## src/rtl/des_pkg.sv

```systemverilog
// Shared DES definitions: mode encodings and the FP/IP bit-index tables.
// Table entries are DES bit numbers (1 = MSB of the 64-bit block).
package des_pkg;

    localparam logic MODE_FP = 1'b0;
    localparam logic MODE_IP = 1'b1;

    // Inverse initial permutation: output DES bit k takes input DES bit FP_TAB[k-1].
    localparam logic [6:0] FP_TAB [0:63] = '{
        7'd40, 7'd8,  7'd48, 7'd16, 7'd56, 7'd24, 7'd64, 7'd32,
        7'd39, 7'd7,  7'd47, 7'd15, 7'd55, 7'd23, 7'd63, 7'd31,
        7'd38, 7'd6,  7'd46, 7'd14, 7'd54, 7'd22, 7'd62, 7'd30,
        7'd37, 7'd5,  7'd45, 7'd13, 7'd53, 7'd21, 7'd61, 7'd29,
        7'd36, 7'd4,  7'd44, 7'd12, 7'd52, 7'd20, 7'd60, 7'd28,
        7'd35, 7'd3,  7'd43, 7'd11, 7'd51, 7'd19, 7'd59, 7'd27,
        7'd34, 7'd2,  7'd42, 7'd10, 7'd50, 7'd18, 7'd58, 7'd26,
        7'd33, 7'd1,  7'd41, 7'd9,  7'd49, 7'd17, 7'd57, 7'd25
    };

    // Initial permutation: output DES bit k takes input DES bit IP_TAB[k-1].
    localparam logic [6:0] IP_TAB [0:63] = '{
        7'd58, 7'd50, 7'd42, 7'd34, 7'd26, 7'd18, 7'd10, 7'd2,
        7'd60, 7'd52, 7'd44, 7'd36, 7'd28, 7'd20, 7'd12, 7'd4,
        7'd62, 7'd54, 7'd46, 7'd38, 7'd30, 7'd22, 7'd14, 7'd6,
        7'd64, 7'd56, 7'd48, 7'd40, 7'd32, 7'd24, 7'd16, 7'd8,
        7'd57, 7'd49, 7'd41, 7'd33, 7'd25, 7'd17, 7'd9,  7'd1,
        7'd59, 7'd51, 7'd43, 7'd35, 7'd27, 7'd19, 7'd11, 7'd3,
        7'd61, 7'd53, 7'd45, 7'd37, 7'd29, 7'd21, 7'd13, 7'd5,
        7'd63, 7'd55, 7'd47, 7'd39, 7'd31, 7'd23, 7'd15, 7'd7
    };

    // DES bit n (1..64) lives at vector index 64-n.
    function automatic int des_bit_idx(input int n);
        return 64 - n;
    endfunction

endpackage

```

## src/rtl/des_perm64.sv

```systemverilog
// Combinational DES FP/IP permutation: pure wiring per table, plus the mode select.
module des_perm64
    import des_pkg::*;
(
    input  logic [63:0] data_i,
    input  logic        mode_i,
    output logic [63:0] data_o
);

    logic [63:0] fp_s;
    logic [63:0] ip_s;

    for (genvar k = 0; k < 64; k++) begin : g_bit
        localparam int FP_SRC = des_bit_idx(int'(FP_TAB[k]));
        localparam int IP_SRC = des_bit_idx(int'(IP_TAB[k]));
        assign fp_s[63-k] = data_i[FP_SRC];
        assign ip_s[63-k] = data_i[IP_SRC];
    end

    // Pick the permutation requested for this block.
    always_comb begin
        data_o = fp_s;
        case (mode_i)
            MODE_IP: data_o = ip_s;
            MODE_FP: data_o = fp_s;
            default: data_o = fp_s;
        endcase
    end

endmodule

```

## src/rtl/des_perm_pipe.sv

```systemverilog
// DES FP/IP permutation with a valid/ready register pipeline, sideband tag,
// delivered-block counter and busy flag. Stages collapse bubbles: a stage
// loads whenever it is empty or its content moves on.
module des_perm_pipe
    import des_pkg::*;
#(
    parameter int PIPE_STAGES = 2,
    parameter int TAG_W       = 4,
    parameter int CNT_W       = 16
)(
    input  logic             clk,
    input  logic             rst_n,
    input  logic             in_valid,
    output logic             in_ready,
    input  logic [63:0]      in_data,
    input  logic             in_mode,
    input  logic [TAG_W-1:0] in_tag,
    output logic             out_valid,
    input  logic             out_ready,
    output logic [63:0]      out_data,
    output logic [TAG_W-1:0] out_tag,
    output logic [CNT_W-1:0] blk_count,
    output logic             busy
);

    localparam int LAST = PIPE_STAGES - 1;

    logic [63:0]                        perm_s;

    logic [PIPE_STAGES-1:0]             valid_q;
    logic [PIPE_STAGES-1:0]             valid_d;
    logic [PIPE_STAGES-1:0][63:0]       data_q;
    logic [PIPE_STAGES-1:0][63:0]       data_d;
    logic [PIPE_STAGES-1:0][TAG_W-1:0]  tag_q;
    logic [PIPE_STAGES-1:0][TAG_W-1:0]  tag_d;

    logic [PIPE_STAGES-1:0]             src_valid_s;
    logic [PIPE_STAGES-1:0][63:0]       src_data_s;
    logic [PIPE_STAGES-1:0][TAG_W-1:0]  src_tag_s;

    logic [PIPE_STAGES-1:0]             load_s;
    logic [PIPE_STAGES-1:0]             load_en_s;

    logic                               rdy_en_q;
    logic                               rdy_en_d;
    logic [CNT_W-1:0]                   cnt_q;
    logic [CNT_W-1:0]                   cnt_d;
    logic                               busy_q;
    logic                               busy_d;
    logic                               deliver_s;

    des_perm64 u_perm (
        .data_i (in_data),
        .mode_i (in_mode),
        .data_o (perm_s)
    );

    // Stage i may load when it or any stage after it is empty, or the sink is ready.
    always_comb begin
        load_s = '0;
        for (int i = 0; i < PIPE_STAGES; i++) begin
            load_s[i] = out_ready;
            for (int j = i; j < PIPE_STAGES; j++) begin
                load_s[i] = load_s[i] | ~valid_q[j];
            end
        end
    end

    // Stage 0 additionally waits for the post-reset ready enable.
    always_comb begin
        load_en_s    = load_s;
        load_en_s[0] = load_s[0] & rdy_en_q;
    end

    // What each stage would capture: the permuted input for stage 0, the previous stage otherwise.
    always_comb begin
        src_valid_s    = '0;
        src_data_s     = '0;
        src_tag_s      = '0;
        src_valid_s[0] = in_valid;
        src_data_s[0]  = perm_s;
        src_tag_s[0]   = in_tag;
        for (int i = 1; i < PIPE_STAGES; i++) begin
            src_valid_s[i] = valid_q[i-1];
            src_data_s[i]  = data_q[i-1];
            src_tag_s[i]   = tag_q[i-1];
        end
    end

    // Next state of every stage; payload only changes when a real block arrives.
    always_comb begin
        valid_d = valid_q;
        data_d  = data_q;
        tag_d   = tag_q;
        for (int i = 0; i < PIPE_STAGES; i++) begin
            if (load_en_s[i]) begin
                valid_d[i] = src_valid_s[i];
                if (src_valid_s[i]) begin
                    data_d[i] = src_data_s[i];
                    tag_d[i]  = src_tag_s[i];
                end else begin
                    data_d[i] = data_q[i];
                    tag_d[i]  = tag_q[i];
                end
            end else begin
                valid_d[i] = valid_q[i];
                data_d[i]  = data_q[i];
                tag_d[i]   = tag_q[i];
            end
        end
    end

    assign deliver_s = valid_q[LAST] & out_ready;

    // Counter, busy flag and ready enable next-state.
    always_comb begin
        rdy_en_d = 1'b1;
        busy_d   = |valid_d;
        if (deliver_s) begin
            cnt_d = cnt_q + {{(CNT_W-1){1'b0}}, 1'b1};
        end else begin
            cnt_d = cnt_q;
        end
    end

    // All state registers with asynchronous clear.
    always_ff @(posedge clk or negedge rst_n) begin
        if (!rst_n) begin
            valid_q  <= '0;
            data_q   <= '0;
            tag_q    <= '0;
            rdy_en_q <= 1'b0;
            cnt_q    <= '0;
            busy_q   <= 1'b0;
        end else begin
            valid_q  <= valid_d;
            data_q   <= data_d;
            tag_q    <= tag_d;
            rdy_en_q <= rdy_en_d;
            cnt_q    <= cnt_d;
            busy_q   <= busy_d;
        end
    end

    assign in_ready  = load_en_s[0];
    assign out_valid = valid_q[LAST];
    assign out_data  = data_q[LAST];
    assign out_tag   = tag_q[LAST];
    assign blk_count = cnt_q;
    assign busy      = busy_q;

endmodule

```

## config.mk

```make
export PLATFORM = ihp-sg13g2
export DESIGN_NAME = des_perm_pipe
export DESIGN_NICKNAME = d
export VERILOG_FILES = /design/src/rtl/des_pkg.sv /design/src/rtl/des_perm64.sv /design/src/rtl/des_perm_pipe.sv
export SDC_FILE = /design/constraint.sdc
export NUM_CORES = 1
export LEC_CHECK = 0
export ABC_CLOCK_PERIOD_IN_PS = 2260
export BUFFER_PORTS_ARGS = -buffer_cell sg13g2_buf_2
export CORE_ASPECT_RATIO = 1.2
export CORE_MARGIN = 30
export CORE_UTILIZATION = 45
export DETAILED_ROUTE_END_ITERATION = 8
export HOLD_SLACK_MARGIN = 0.03
export PLACE_DENSITY_LB_ADDON = 0.15
export SLEW_MARGIN = 5
export SYNTH_ARGS = -nofsm -noshare
export SYNTH_HDL_FRONTEND = slang
export SYNTH_SLANG_ARGS = --single-unit
```

## constraint.sdc

```tcl
create_clock -name clk -period 2.26 [get_ports clk]
set_input_delay 0 -clock clk [delete_from_list [all_inputs] [get_ports clk]]
set_output_delay 0 -clock clk [all_outputs]
set_load 0.01 [all_outputs]
```

# --- Word level (Yosys, flattened, before mapping) ---
# Cells that the tools add are included.
op_classes:
  n_addsub: 1
  muxes: 3
  bitwise: 8
  n_reduce_logical: 3
ops:
  columns: ["op", "count"]
  rows:
  - ["$pmux W64 S2", 1]
  - ["$add A16 B1 Y16 const B", 1]
  - ["$reduce_and A2 Y1", 2]
  - ["$not A1 Y1", 3]
  - ["$or A1 B1 Y1", 3]
  - ["$and A1 B1 Y1", 2]
  - ["$mux W1", 2]
  - ["$reduce_or A2 Y1", 1]
word_totals:
  regBits: 156
  input_bits: 73
  out_inout_bits: 87
  word_cells: 23

# --- Depth between registers and ports, before layout ---
# Gate-level depths: netlist (run 1).
depth:
  word_depth: 6
  depth_mapped: 7
  ltp_nobuf: 4

# --- Cells and area by module ---
# From an unflattened synthesis (run 1), not the netlist that was laid out.
unflattened:
  hier_cells: 490
  hier_area_um2: 12646.4
by_module_without_submodules:
  columns: ["module", "instances", "cells_each", "area_per_inst_um2", "seq_area_each_um2"]
  rows:
  - ["des_perm_pipe", 1, 419, 11211.2, 7642.3]
  - ["des_perm64", 1, 71, 1435.2, 0.0]

# --- Worst setup path before layout (run 1) ---
# Ideal clock, no wire load.
synth_path:
  kind: "register to register"
  from: "register valid_q[1]"
  to: "register cnt_q[15], in the netlist blk_count[15]"
  setup_ps: 123
  arrival_time_ps: 941
  required_time_ps: 2137
  path_slack_ps: 1196
  stages_incl_launch_ff: 6
  n_path_buf: 1
  synth_period_minus_slack_ps: 1064
  cell_sequence: "dfrbpq_1 > nand4_1 > buf_4 > nor4_2 > nand4_1 > xnor2_1"
synth_via:
  elab_chain_cells: 1
synth_rtl:
  columns: ["item", "line_no", "rtl"]
  rows:
  - ["start: declaration", "des_perm_pipe.sv:30", "logic [PIPE_STAGES-1:0] valid_q;"]
  - ["start signal: assignment", "des_perm_pipe.sv:136", "valid_q <= valid_d;"]
  - ["$and A1 B1 Y1", "des_perm_pipe.sv:113", "assign deliver_s = valid_q[LAST] & out_ready;"]
  - ["end signal: assignment", "des_perm_pipe.sv:140", "cnt_q <= cnt_d;"]
  - ["end: declaration", "des_perm_pipe.sv:46", "logic [CNT_W-1:0] cnt_q;"]
# No other way between the ends.
# A chain may end at the register's enable or synchronous reset.

# --- Final worst setup path (run 1) ---
layout_path:
  from: "register valid_q[1]"
  to: "register data_q[33] (netlist name)"
layout_via:
  elab_chain_cells: 4
layout_rtl:
  columns: ["item", "line_no", "rtl"]
  rows:
  - ["$not A1 Y1", "des_perm_pipe.sv:64", "load_s[i] = load_s[i] | ~valid_q[j];"]
  - ["$or A1 B1 Y1", "des_perm_pipe.sv:64", null]
  - ["$and A1 B1 Y1", "des_perm_pipe.sv:72", "load_en_s[0] = load_s[0] & rdy_en_q;"]
  - ["$reduce_and A2 Y1 (no line)", null, null]
  - ["end signal: assignment", "des_perm_pipe.sv:137", "data_q <= data_d;"]
  - ["end: declaration", "des_perm_pipe.sv:32", "logic [PIPE_STAGES-1:0][63:0] data_q;"]
# No other way between the ends.

==> results.sh, run 1 <==
export IMPL_run_status="complete, but fails checks"
export IMPL_violations="max-fanout violations"
export IMPL_hold_buffers=104
export IMPL_synth_area_um2=12450
export IMPL_worst_slew_slack_as_a_fraction_of_its_limit=0.8717
export IMPL_maximum_clock_insertion_buffer_count=3
export IMPL_maximum_number_of_pins_on_one_net_before_global_route_repair=17
export IMPL_cpLargestDelayFamily="buffers and inverters"
export IMPL_hold_path_startpoint="in_mode"
export IMPL_cts_inserted_buffers=49
export IMPL_crit_reg2reg_capture="data_q[33]$_DFFE_PN0P_"
export IMPL_worst_setup_path_start_kind="flip-flop"
export IMPL_antenna_found_initial=0
export IMPL_r2r_worst_path_cells=7
export IMPL_final_setup_worst_slack_ns=0.8767
export IMPL_worst_path_max_delay_cell="sg13g2_dfrbpq_1"
export IMPL_whs_ns=0.05177
export IMPL_layout_nets=989
export IMPL_cap_viol_max_count=0
export IMPL_numClockSinks=156
export IMPL_post_place_ws_ns=0.8723
export IMPL_start_util=0.4537
export IMPL_gp_routability_congestion=0.5816
export IMPL_final_setup_violation_count=0
export IMPL_unrepaired_setup_endpoints_after_global_routing="false"
export IMPL_synth_seq_area_share=0.6140
export IMPL_worst_endpoint_required_ns=2.50
export IMPL_reg2reg_setup_slack_ns=0.88
export IMPL_setup_total_negative_slack_ns=0
export IMPL_io_pin_count=160
export IMPL_grt_overflow=0
export IMPL_post_route_cells_drive_above_1_share=0.2298
export IMPL_dr_pass1_iters=6
export IMPL_slew_viol_final=0
export IMPL_min_delay_path_depth=4
export IMPL_top_layer="Metal4"
export IMPL_number_of_max_fanout_violations_in_the_final_report=1
export IMPL_regToRegStartpoint="valid_q[1]$_DFF_PN0_"
export IMPL_synthCells=624
export IMPL_cts_setup_buffers=0
export IMPL_critical_path_endpoint_type="flip-flop"
export IMPL_min_to="data_q[62]$_DFFE_PN0P_"
export IMPL_metal4RoutedLength_um=464
export IMPL_vias_per_cell=5.821
export IMPL_num_antenna_cells=0
export IMPL_critPathBufInv=3
export IMPL_yosysWarnings=1
export IMPL_timing_final_crit_share=0.6121
export IMPL_metal3RoutedLength_um=12090
export IMPL_post_cts_resized_instances=0
export IMPL_crit_path_cell_trace="nand3b_1 -> nand3_1 -> buf_1 -> buf_1 -> buf_1 -> nand2_1 -> o21ai_1"
export IMPL_dp_hpwl_um=21590
export IMPL_tightestPinTransition_ns=0.3216
export IMPL_netlist_cell_type_count=22
export IMPL_placementRows=48
export IMPL_cts_tree="done"
export IMPL_grt_usage=0.07511
export IMPL_first_global_vias=5637
export IMPL_detail_route_antenna_nets=0
export IMPL_path_max_fanout=8
export IMPL_wl_metal2_um=16020
export IMPL_min_period_ns=1.383
export IMPL_syn_avg_cell_area_um2=19.95
export IMPL_critical_path_arrival_ns=1.62
export IMPL_io_buffers=159
export IMPL_hold_violations=0
export IMPL_chipWidth_um=211.8
export IMPL_area_growth_pct=35.73
export IMPL_insertion_delay_ns=0.37
export IMPL_design_core_area_um2=27430
export IMPL_timing_setup_critical_path_class="flip-flop to flip-flop"
export IMPL_hold_path_class="input port to flip-flop"
export IMPL_wire_length_of_the_first_global_routing_pass_um=42750
export IMPL_pwr_density_cell_nw_per_um2=563.8
export IMPL_clock_skew_final_ns=0.004711
export IMPL_synthesis_nets=697
export IMPL_starting_drt_drc_count=292
export IMPL_tapCellCount=0
export IMPL_critPathMaxStageDelay_ns=0.24
export IMPL_area_of_combinational_cells_with_multiple_inputs_um2=3984
export IMPL_leakage_power_uw=0.8164
export IMPL_count_of_state_elements_after_synthesis=156
export IMPL_wl_per_cell_um=31.12
export IMPL_routed_via_count=5344
export IMPL_worst_setup_hold_path_clk_slew_ns=0.02
export IMPL_most_frequent_cell_on_the_critical_path="sg13g2_buf_1"
export IMPL_max_freq_mhz=722.9
export IMPL_cts_htree_levels=5
export IMPL_footprint_of_the_flip_flops_and_latches_um2=7642
export IMPL_cts_root_buf="sg13g2_buf_8"
export IMPL_wirelength_um=28570
export IMPL_drt_drc_violations_left=0
export IMPL_power_ir_vdd_worst_mv=9.593
export IMPL_fillCellCount=1306
export IMPL_die_h_um=242.2
export IMPL_die_area_um2=51300
-- metrics by stage --
stage          utilization  cell area, um^2  total power, uW  instances
5_1_grt             0.6158            16890             9908        918
4_1_cts             0.6158            16890             9609        918
3_5_place_dp        0.4983            13670             6443        761
2_1_floorplan            -            12450             5802        624
6_report            0.6158            16890             9525        918
3_3_place_gp        0.4983            13670             6412        761
-- worst max path at each step --
stage | cells past startpoint | startpoint | to
6_report | 7 | valid_q[1]$_DFF_PN0_ | data_q[33]$_DFFE_PN0P_
5_1_grt | 7 | valid_q[1]$_DFF_PN0_ | data_q[60]$_DFFE_PN0P_
4_1_cts | 7 | valid_q[1]$_DFF_PN0_ | data_q[26]$_DFFE_PN0P_
3_5_place_dp | 7 | valid_q[1]$_DFF_PN0_ | data_q[26]$_DFFE_PN0P_
3_3_place_gp | 5 | valid_q[1]$_DFF_PN0_ | out_data[24]$_DFFE_PN0P_
2_1_floorplan | 5 | valid_q[1]$_DFF_PN0_ | blk_count[15]$_DFFE_PN0P_
-- layer usage --
layer	GRT usage	up-vias
Metal1	-	2759
Metal4	0.0002574	0
Metal5	0	-
Metal2	0.1985	2498
Metal3	0.1114	87
-- placed cells by master, fill, tap and decap left out --
cell and count:
sg13g2_buf_8 33, sg13g2_buf_16 16, sg13g2_dlygate4sd3_1 104, sg13g2_o21ai_1 61, sg13g2_buf_2 160, sg13g2_nor4_2 2
sg13g2_a21oi_1 60, sg13g2_dfrbpq_1 156, sg13g2_and2_1 1, sg13g2_nand3b_1 1, sg13g2_nand3_1 6, sg13g2_xnor2_1 13
sg13g2_and4_1 1, sg13g2_mux2_1 76, sg13g2_xor2_1 3, sg13g2_nand2b_1 2, sg13g2_nand2_1 69, sg13g2_nand4_1 5
sg13g2_buf_1 79, sg13g2_nor2_1 2, sg13g2_nor2b_1 60, sg13g2_tiehi 1, sg13g2_nor3_1 1, sg13g2_inv_1 6
-- Yosys cell counts --
master | n | area (um^2)
sg13g2_o21ai_1 | 61 | 553.4
sg13g2_buf_2 | 18 | 163.3
sg13g2_nor2b_1 | 60 | 544.3
sg13g2_nand4_1 | 5 | 54.43
sg13g2_inv_1 | 2 | 10.89
sg13g2_tiehi | 1 | 7.258
sg13g2_buf_1 | 80 | 580.6
sg13g2_and2_1 | 1 | 9.072
sg13g2_xnor2_1 | 13 | 188.7
sg13g2_nand2b_1 | 2 | 18.14
sg13g2_xor2_1 | 3 | 43.55
sg13g2_nor3_1 | 1 | 9.072
sg13g2_nand3_1 | 6 | 54.43
sg13g2_nand3b_1 | 1 | 12.70
sg13g2_a21oi_1 | 60 | 544.3
sg13g2_nor2_1 | 2 | 14.52
sg13g2_nor4_2 | 2 | 43.55
sg13g2_nand2_1 | 69 | 500.8
sg13g2_dfrbpq_1 | 156 | 7642
sg13g2_buf_4 | 4 | 58.06
sg13g2_mux2_1 | 76 | 1379
sg13g2_and4_1 | 1 | 14.52
-- state kept, by name, indices dropped and copies added, names as in the netlist --
| register | count |
|---|---|
| data_q | 64 |
| out_data | 64 |
| blk_count | 16 |
| out_tag | 4 |
| src_tag_s | 4 |
| valid_q | 2 |
| busy | 1 |
| rdy_en_q | 1 |
-- area by class of cell --
type / instances / area share
sequential: 156 / 0.4524
multi-input combinational: 363 / 0.2358
timing repair buffer: 343 / 0.2204
clock buffer: 49 / 0.08903
clock inverter: 4 / 0.001289
inverter: 2 / 0.0006444
tie: 1 / 0.0004296
-- logic make-up (layout without fill, tap and decap cells) --
family	count (synthesis)	after routing	synth area share
multiplexers	76	76	0.1108
AO/OA/AOI/OAI	121	121	0.08819
buffers and inverters	104	398	0.06531
flip-flops	156	156	0.6140
other	1	1	0.0005831
AND/OR/NAND/NOR	150	150	0.1025
XOR/XNOR	16	16	0.01866
-- where the power goes --
part           total (uW)  switching, uW  internal, uW
Clock                3020            921          2100
Sequential           5040            308          4740
Combinational        1460            650           807
Total                9520           1880          7640
-- worst min-delay path, stage by stage --
cell and delay, ns:
sg13g2_buf_2 0.11, sg13g2_buf_2 0.12, sg13g2_a21oi_1 0.10, sg13g2_o21ai_1 0.05
No activity file was read; power rests on OpenSTA's default activity.
==> inputs of run 2 (changes only) <==
ABC_AREA = 1   (was not set)
ABC_CLOCK_PERIOD_IN_PS = 1170   (was 2260)
clock period = 1.17 ns   (was 2.26 ns; I/O delays follow)
==> run 2 against run 1 <==
The run ends with max-fanout violations, negative setup slack unresolved. Combinational power is 110% higher. Non-clock buffer count grew 58. Sequential power rose by 86%. Total power increased by 92%. Register-to-register slack got worse by 1.1 ns. Cell count grew 22%. Synthesized cell count grew 24%. Count of clock-buffer cells in the layout grew 1. Via count is 17% higher. Critical path depth is 2 higher. Critical endpoint is now blk_count[15]$_DFFE_PN0P_.
==> results.sh, run 2 <==
export IMPL_maximum_clock_insertion_buffer_count=3
export IMPL_netlist_top_cells_count="sg13g2_dfrbpq_1 (156), sg13g2_o21ai_1 (120), sg13g2_buf_1 (107), sg13g2_nand2_1 (104), sg13g2_inv_1 (89)"
export IMPL_chipWidth_um=212.8
export IMPL_timing_final_crit_share=1.168
export IMPL_synthesis_nets=849
export IMPL_tapCellCount=0
export IMPL_critical_path_arrival_ns=1.62
export IMPL_synth_top_cell_area_share=0.6060
export IMPL_grt_overflow=0
export IMPL_pwr_density_cell_nw_per_um2=1018
export IMPL_commonest_non_fill_non_tap_cell_in_the_layout="sg13g2_buf_2"
export IMPL_io_buffers=159
export IMPL_placementRows=48
export IMPL_first_global_vias=6536
export IMPL_dr_pass1_iters=4
export IMPL_final_util=0.6514
export IMPL_netlist_cell_type_count=20
export IMPL_synth_area_um2=12610
export IMPL_area_of_combinational_cells_with_multiple_inputs_um2=3720
export IMPL_design_core_area_um2=27610
export IMPL_insertion_delay_ns=0.37
export IMPL_cts_htree_levels=5
export IMPL_cell_internal_pwr_uw=14490
export IMPL_io_pin_count=160
export IMPL_power_sequential_fraction=0.512
export IMPL_die_area_um2=51800
export IMPL_netlist_top_cell_by_area="sg13g2_dfrbpq_1"
export IMPL_leakage_power_uw=0.7688
export IMPL_routed_via_count=6227
export IMPL_max_freq_mhz=731.5
export IMPL_worst_slew_slack_as_a_fraction_of_its_limit=0.8948
export IMPL_cts_inserted_buffers=49
export IMPL_yosysWarnings=1
export IMPL_fillCellCount=1313
export IMPL_antenna_found_initial=0
export IMPL_num_antenna_cells=0
export IMPL_cts_root_buf="sg13g2_buf_8"
export IMPL_synth_seq_area_share=0.6060
export IMPL_synthCells=776
export IMPL_cts_tree="done"
export IMPL_count_leader_synth="sg13g2_dfrbpq_1"
export IMPL_number_of_max_fanout_violations_in_the_final_report=1
export IMPL_final_setup_worst_slack_ns=-0.1971
export IMPL_wl_per_cell_um=28.30
export IMPL_path_max_fanout=4
export IMPL_drt_drc_violations_left=0
export IMPL_run_status="complete, but fails checks"
export IMPL_wirelength_um=31810
export IMPL_min_period_ns=1.367
export IMPL_unrepaired_setup_endpoints_after_global_routing="true"
export IMPL_worst_endpoint_required_ns=1.42
export IMPL_maximum_number_of_pins_on_one_net_before_global_route_repair=17
export IMPL_footprint_of_the_flip_flops_and_latches_um2=7648
export IMPL_final_setup_violation_count=5
export IMPL_post_place_ws_ns=-0.1991
export IMPL_min_delay_path_depth=6
export IMPL_dp_hpwl_um=23670
export IMPL_worst_setup_hold_path_clk_slew_ns=0.03
export IMPL_r2r_worst_path_cells=9
export IMPL_mostFrequentLayoutCells="sg13g2_buf_2 (185), sg13g2_dfrbpq_1 (153), sg13g2_o21ai_1 (120)"
export IMPL_post_route_cells_drive_above_1_share=0.2411
export IMPL_layout_nets=1194
export IMPL_slew_viol_final=0
export IMPL_cp_startpoint="blk_count[3]$_DFFE_PN0P_"
export IMPL_share_clk_of_total_power=0.319
export IMPL_area_growth_pct=42.58
export IMPL_clock_skew_final_ns=0.005097
export IMPL_die_h_um=243.4
export IMPL_numClockSinks=156
export IMPL_timing_setup_critical_path_class="flip-flop to flip-flop"
export IMPL_power_share_switching=0.2087
export IMPL_violations="max-fanout violations, negative setup slack"
export IMPL_worst_path_max_delay_cell="sg13g2_dfrbpq_1"
export IMPL_post_synth_main_area_contributors="sg13g2_dfrbpq_1 (61%), sg13g2_o21ai_1 (8.6%), sg13g2_buf_1 (6.2%), sg13g2_nand2_1 (6.0%), sg13g2_a21oi_1 (5.3%)"
export IMPL_critical_path_endpoint_type="flip-flop"
export IMPL_detail_route_antenna_nets=0
export IMPL_starting_drt_drc_count=381
export IMPL_wire_length_of_the_first_global_routing_pass_um=47530
export IMPL_crit_path_cell_trace="nand2_2 -> nor2b_2 -> nand3_1 -> nor3_2 -> nand4_1 -> buf_2 -> nor3_2 -> nand3_1 -> xnor2_1"
export IMPL_power_share_combinational=0.169
export IMPL_syn_avg_cell_area_um2=16.25
export IMPL_tightestPinTransition_ns=0.2637
export IMPL_start_util=0.4568
export IMPL_hold_path_startpoint="out_ready"
export IMPL_cap_viol_max_count=0
export IMPL_critPathMaxStageDelay_ns=0.20
export IMPL_grt_usage=0.08253
export IMPL_worst_setup_path_start_kind="flip-flop"
export IMPL_vias_per_cell=5.540
export IMPL_regToRegStartpoint="blk_count[3]$_DFFE_PN0P_"
export IMPL_count_of_state_elements_after_synthesis=156
export IMPL_power_ir_vdd_worst_mv=20.22
export IMPL_gp_routability_congestion=0.5943
export IMPL_hold_path_class="input port to flip-flop"
export IMPL_hold_violations=0
export IMPL_dominantRegCellSynth="sg13g2_dfrbpq_1"
export IMPL_netSwitchingPower_uw=3820
==> run 2: changes by cell type after synthesis, sizes merged, moves of 19 or more <==
cell,previous run,this run
nor2,2,72
inv,2,89
mux2,76,12
nand2,69,105
nor2b,60,4
o21ai,61,120
nand2b,2,21
==> run 2: what timing repair did <==
| item | in CTS | in global routing |
|---|---|---|
| hold buffers | 110 | 0 |
| pin swaps | 2 | 4 |
| setup buffers | 4 | 2 |
| gates resized for setup | 2 | 25 |
| hold endpoints to repair | 76 | 0 |
| setup endpoints to repair | 6 | 95 |
==> run 2: logic make-up (layout without fill, tap and decap cells) <==
kind of cell	Yosys count	after routing	share of synthesized area
DFF	156	156	0.6060
other	1	1	0.0005755
muxes	12	12	0.01726
and+or+nand+nor	209	209	0.1270
xor gates and xnor gates	9	9	0.01036
buffers and inverters	196	544	0.09999
AOI/OAI and AO/OA	193	193	0.1388
==> run 2: critical path: cells and delay by family, from the launching register on <==
| family | cells | cell delay, ns |
|---|---|---|
| and+or+nand+nor | 7 | 0.80 |
| DFF | 1 | 0.20 |
| buffers and inverters | 1 | 0.12 |
| xor gates and xnor gates | 1 | 0.12 |
==> run 2: stage by stage <==
step | hold WS (ns) | TNS, ns | instance area (um^2) | cells | total power (uW)
after CTS | 0.04926 | -0.6754 | 17860 | 1124 | 18400
after global routing | 0.04880 | -1.461 | 17980 | 1124 | 19060
after floorplan | 0.09701 | -0.5539 | 12620 | 776 | 10770
final | 0.03917 | -0.7928 | 17980 | 1124 | 18310
after detailed placement | 0.1802 | -0.8098 | 14500 | 956 | 12230
after global placement | 0.1790 | -0.3513 | 14500 | 956 | 12130
==> run 2: routing by layer <==
layer   track usage  part of all wire  vias to the layer above  wire, um
Metal1            -                 -                     3230         -
Metal4    0.0004266             0.021                        0       663
Metal3       0.1289              0.44                      131     13910
Metal5            0                 0                        -         0
Metal2       0.2092              0.54                     2866     17230
==> run 2: final cells by class <==
type,count,share of cell area
Timing Repair Buffer,401,0.2553
Tie cell,1,0.0004036
Inverter,89,0.02694
Clock inverter,4,0.001211
Clock buffer,50,0.08405
Multi-Input combinational cell,423,0.2068
Sequential cell,156,0.4253
==> run 2: worst paths after layout <==
path	to	slack, ns
min in group asynchronous	data_q[7]$_DFFE_PN0P_	0.29
max in group asynchronous	out_data[43]$_DFFE_PN0P_	0.41
min	blk_count[2]$_DFFE_PN0P_	0.04
max	blk_count[15]$_DFFE_PN0P_	-0.20
max reg2reg	blk_count[15]$_DFFE_PN0P_	-0.20
min reg2reg	out_tag[3]$_DFFE_PN0P_	0.28
==> run 2: power by group through the flow <==
stage	sequential, uW	clock (uW)	combinational, uW
after detailed placement	9420	0	2810
after global placement	9380	0	2750
final	9370	5850	3090
after global routing	9470	6150	3440
after CTS	9380	5910	3110
after floorplan	9290	0	1470
==> inputs of run 3 (changes only) <==
SLEW_MARGIN = 20   (was 5)
TNS_END_PERCENT = 30   (was not set)
==> run 3 against run 2 <==
The run still ends with max-fanout violations, negative setup slack unresolved. Combinational power is essentially flat. Highest routed layer unchanged. Critical endpoint is now blk_count[6]$_DFFE_PN0P_. Largest cell class unchanged. Flip-flop and latch count stayed put. Cell count is 0.62% higher. Via count fell by 0.67%. Core utilization up 0.24 points. Die area is the same.
==> results.sh, run 3 (synthesis results as in run 2) <==
export IMPL_run_status="complete, but fails checks"
export IMPL_violations="max-fanout violations, negative setup slack"
export IMPL_pwr_density_cell_nw_per_um2=1014
export IMPL_die_h_um=243.4
export IMPL_cts_htree_levels=5
export IMPL_crit_path_cell_trace="nand2_2 -> nor2b_2 -> nand3_1 -> buf_1 -> buf_1 -> buf_1 -> buf_1 -> buf_1 -> buf_1 -> buf_1 -> buf_1 -> buf_2 -> inv_4 -> a21oi_2 -> nor2_1"
export IMPL_wirelength_um=31690
export IMPL_maximum_clock_insertion_buffer_count=3
export IMPL_io_pin_count=160
export IMPL_dp_hpwl_um=23230
export IMPL_critPathMaxStageDelay_ns=0.19
export IMPL_cts_inserted_buffers=49
export IMPL_io_buffers=159
export IMPL_area_growth_pct=43.10
export IMPL_grt_overflow=0
export IMPL_timing_setup_critical_path_class="flip-flop to flip-flop"
export IMPL_start_util=0.4568
export IMPL_first_global_vias=6567
export IMPL_slew_viol_final=0
export IMPL_final_setup_violation_count=9
export IMPL_wire_length_of_the_first_global_routing_pass_um=47050
export IMPL_design_core_area_um2=27610
export IMPL_cpLargestDelayFamily="buffers and inverters"
export IMPL_min_period_ns=1.426
export IMPL_final_area_um2=18050
export IMPL_clock_skew_final_ns=0.004628
export IMPL_cts_tree="done"
export IMPL_chipWidth_um=212.8
export IMPL_num_antenna_cells=0
export IMPL_mostFrequentLayoutCells="sg13g2_buf_2 (185), sg13g2_dfrbpq_1 (154), sg13g2_o21ai_1 (120)"
export IMPL_worst_path_max_delay_cell="sg13g2_dfrbpq_2"
export IMPL_detail_route_antenna_nets=0
export IMPL_cts_root_buf="sg13g2_buf_8"
export IMPL_numClockSinks=156
export IMPL_worst_endpoint_required_ns=1.42
export IMPL_final_setup_worst_slack_ns=-0.2560
export IMPL_leakage_power_uw=0.7644
export IMPL_unrepaired_setup_endpoints_after_global_routing="true"
export IMPL_wl_per_cell_um=28.02
export IMPL_cap_viol_max_count=0
export IMPL_critical_path_arrival_ns=1.67
export IMPL_gp_routability_congestion=0.5893
export IMPL_starting_drt_drc_count=279
export IMPL_number_of_max_fanout_violations_in_the_final_report=1
export IMPL_dr_pass1_iters=4
export IMPL_placementRows=48
export IMPL_hold_path_class="input port to flip-flop"
export IMPL_maximum_number_of_pins_on_one_net_before_global_route_repair=17
export IMPL_worst_setup_hold_path_clk_slew_ns=0.02
export IMPL_critical_path_endpoint_type="flip-flop"
export IMPL_worst_setup_path_start_kind="flip-flop"
export IMPL_tapCellCount=0
export IMPL_insertion_delay_ns=0.37
export IMPL_drt_drc_violations_left=0
export IMPL_worst_slew_slack_as_a_fraction_of_its_limit=0.9051
export IMPL_layout_nets=1202
export IMPL_tightestPinTransition_ns=0.2380
export IMPL_post_route_cells_drive_above_1_share=0.2449
export IMPL_max_freq_mhz=701.2
export IMPL_vias_per_cell=5.469
export IMPL_commonest_non_fill_non_tap_cell_in_the_layout="sg13g2_buf_2"
export IMPL_final_util=0.6537
export IMPL_critPathBufInv=10
export IMPL_hold_violations=0
export IMPL_antenna_found_initial=0
export IMPL_whs_ns=0.1284
export IMPL_routed_via_count=6185
export IMPL_die_area_um2=51800
export IMPL_path_max_fanout=2
export IMPL_power_ir_vdd_worst_mv=8.835
export IMPL_timing_final_crit_share=1.219
export IMPL_most_frequent_cell_on_the_critical_path="sg13g2_buf_1"
export IMPL_placement_cell_area_um2=14420
export IMPL_grt_usage=0.08105
==> run 3: layer usage <==
metal	global-route usage	routed length, um
Metal3	0.1297	14140
Metal5	0	0
Metal4	0.001962	449
Metal2	0.1998	17110
==> run 3: tightest hold or removal path, cell delays in order <==
cell,delay [ns]
sg13g2_buf_2,0.13
sg13g2_buf_2,0.15
sg13g2_o21ai_1,0.08
sg13g2_nor2_1,0.06
sg13g2_a21oi_1,0.04
==> run 3: final cells by class <==
class / count / area (um^2)
clock buffers: 49 / 1504
clock inverters: 4 / 21.77
fillers: 1306 / 9560
inverters: 89 / 489.9
multi-input cells: 423 / 3749
flip-flops and latches: 156 / 7646
tie cells: 1 / 7.258
repair buffers: 409 / 4630
==> run 3: worst paths after layout <==
path | from | to | slack [ns] | depth (start not counted)
max | blk_count[2]$_DFFE_PN0P_ | blk_count[6]$_DFFE_PN0P_ | -0.26 | 15
min | in_mode | data_q[57]$_DFFE_PN0P_ | 0.13 | 5
max reg2reg | blk_count[2]$_DFFE_PN0P_ | blk_count[6]$_DFFE_PN0P_ | -0.26 | 15
min reg2reg | blk_count[15]$_DFFE_PN0P_ | blk_count[15]$_DFFE_PN0P_ | 0.27 | 1
max in group asynchronous | rst_n | data_q[34]$_DFFE_PN0P_ | 0.40 | 4
min in group asynchronous | rst_n | out_data[7]$_DFFE_PN0P_ | 0.39 | 3
==> run 3: report_power, final <==
part / switching, uW / internal [uW]
Clock: 1770 / 4060
Combinational: 1610 / 1490
Sequential: 440 / 8930
Total: 3810 / 14500
==> run 3: stage by stage <==
stage	total power, uW	TNS (ns)	instances	setup WS, ns
after floorplan	10760	-0.6830	776	-0.2114
after global placement	12090	-0.2935	954	-0.09465
after detailed placement	12180	-1.736	955	-0.1698
after CTS	18330	-0.8591	1127	-0.1795
after global routing	19060	-2.905	1131	-0.3769
final	18300	-1.644	1131	-0.2560
==> run 3: timing repair <==
| action | 4_1_cts | 5_1_grt |
|---|---|---|
| hold buffers | 111 | 0 |
| pin swaps | 2 | 9 |
| setup buffers | 8 | 100 |
| resized for setup | 9 | 41 |
| endpoints found under the hold margin | 79 | 0 |
| setup endpoints to repair | 16 | 98 |
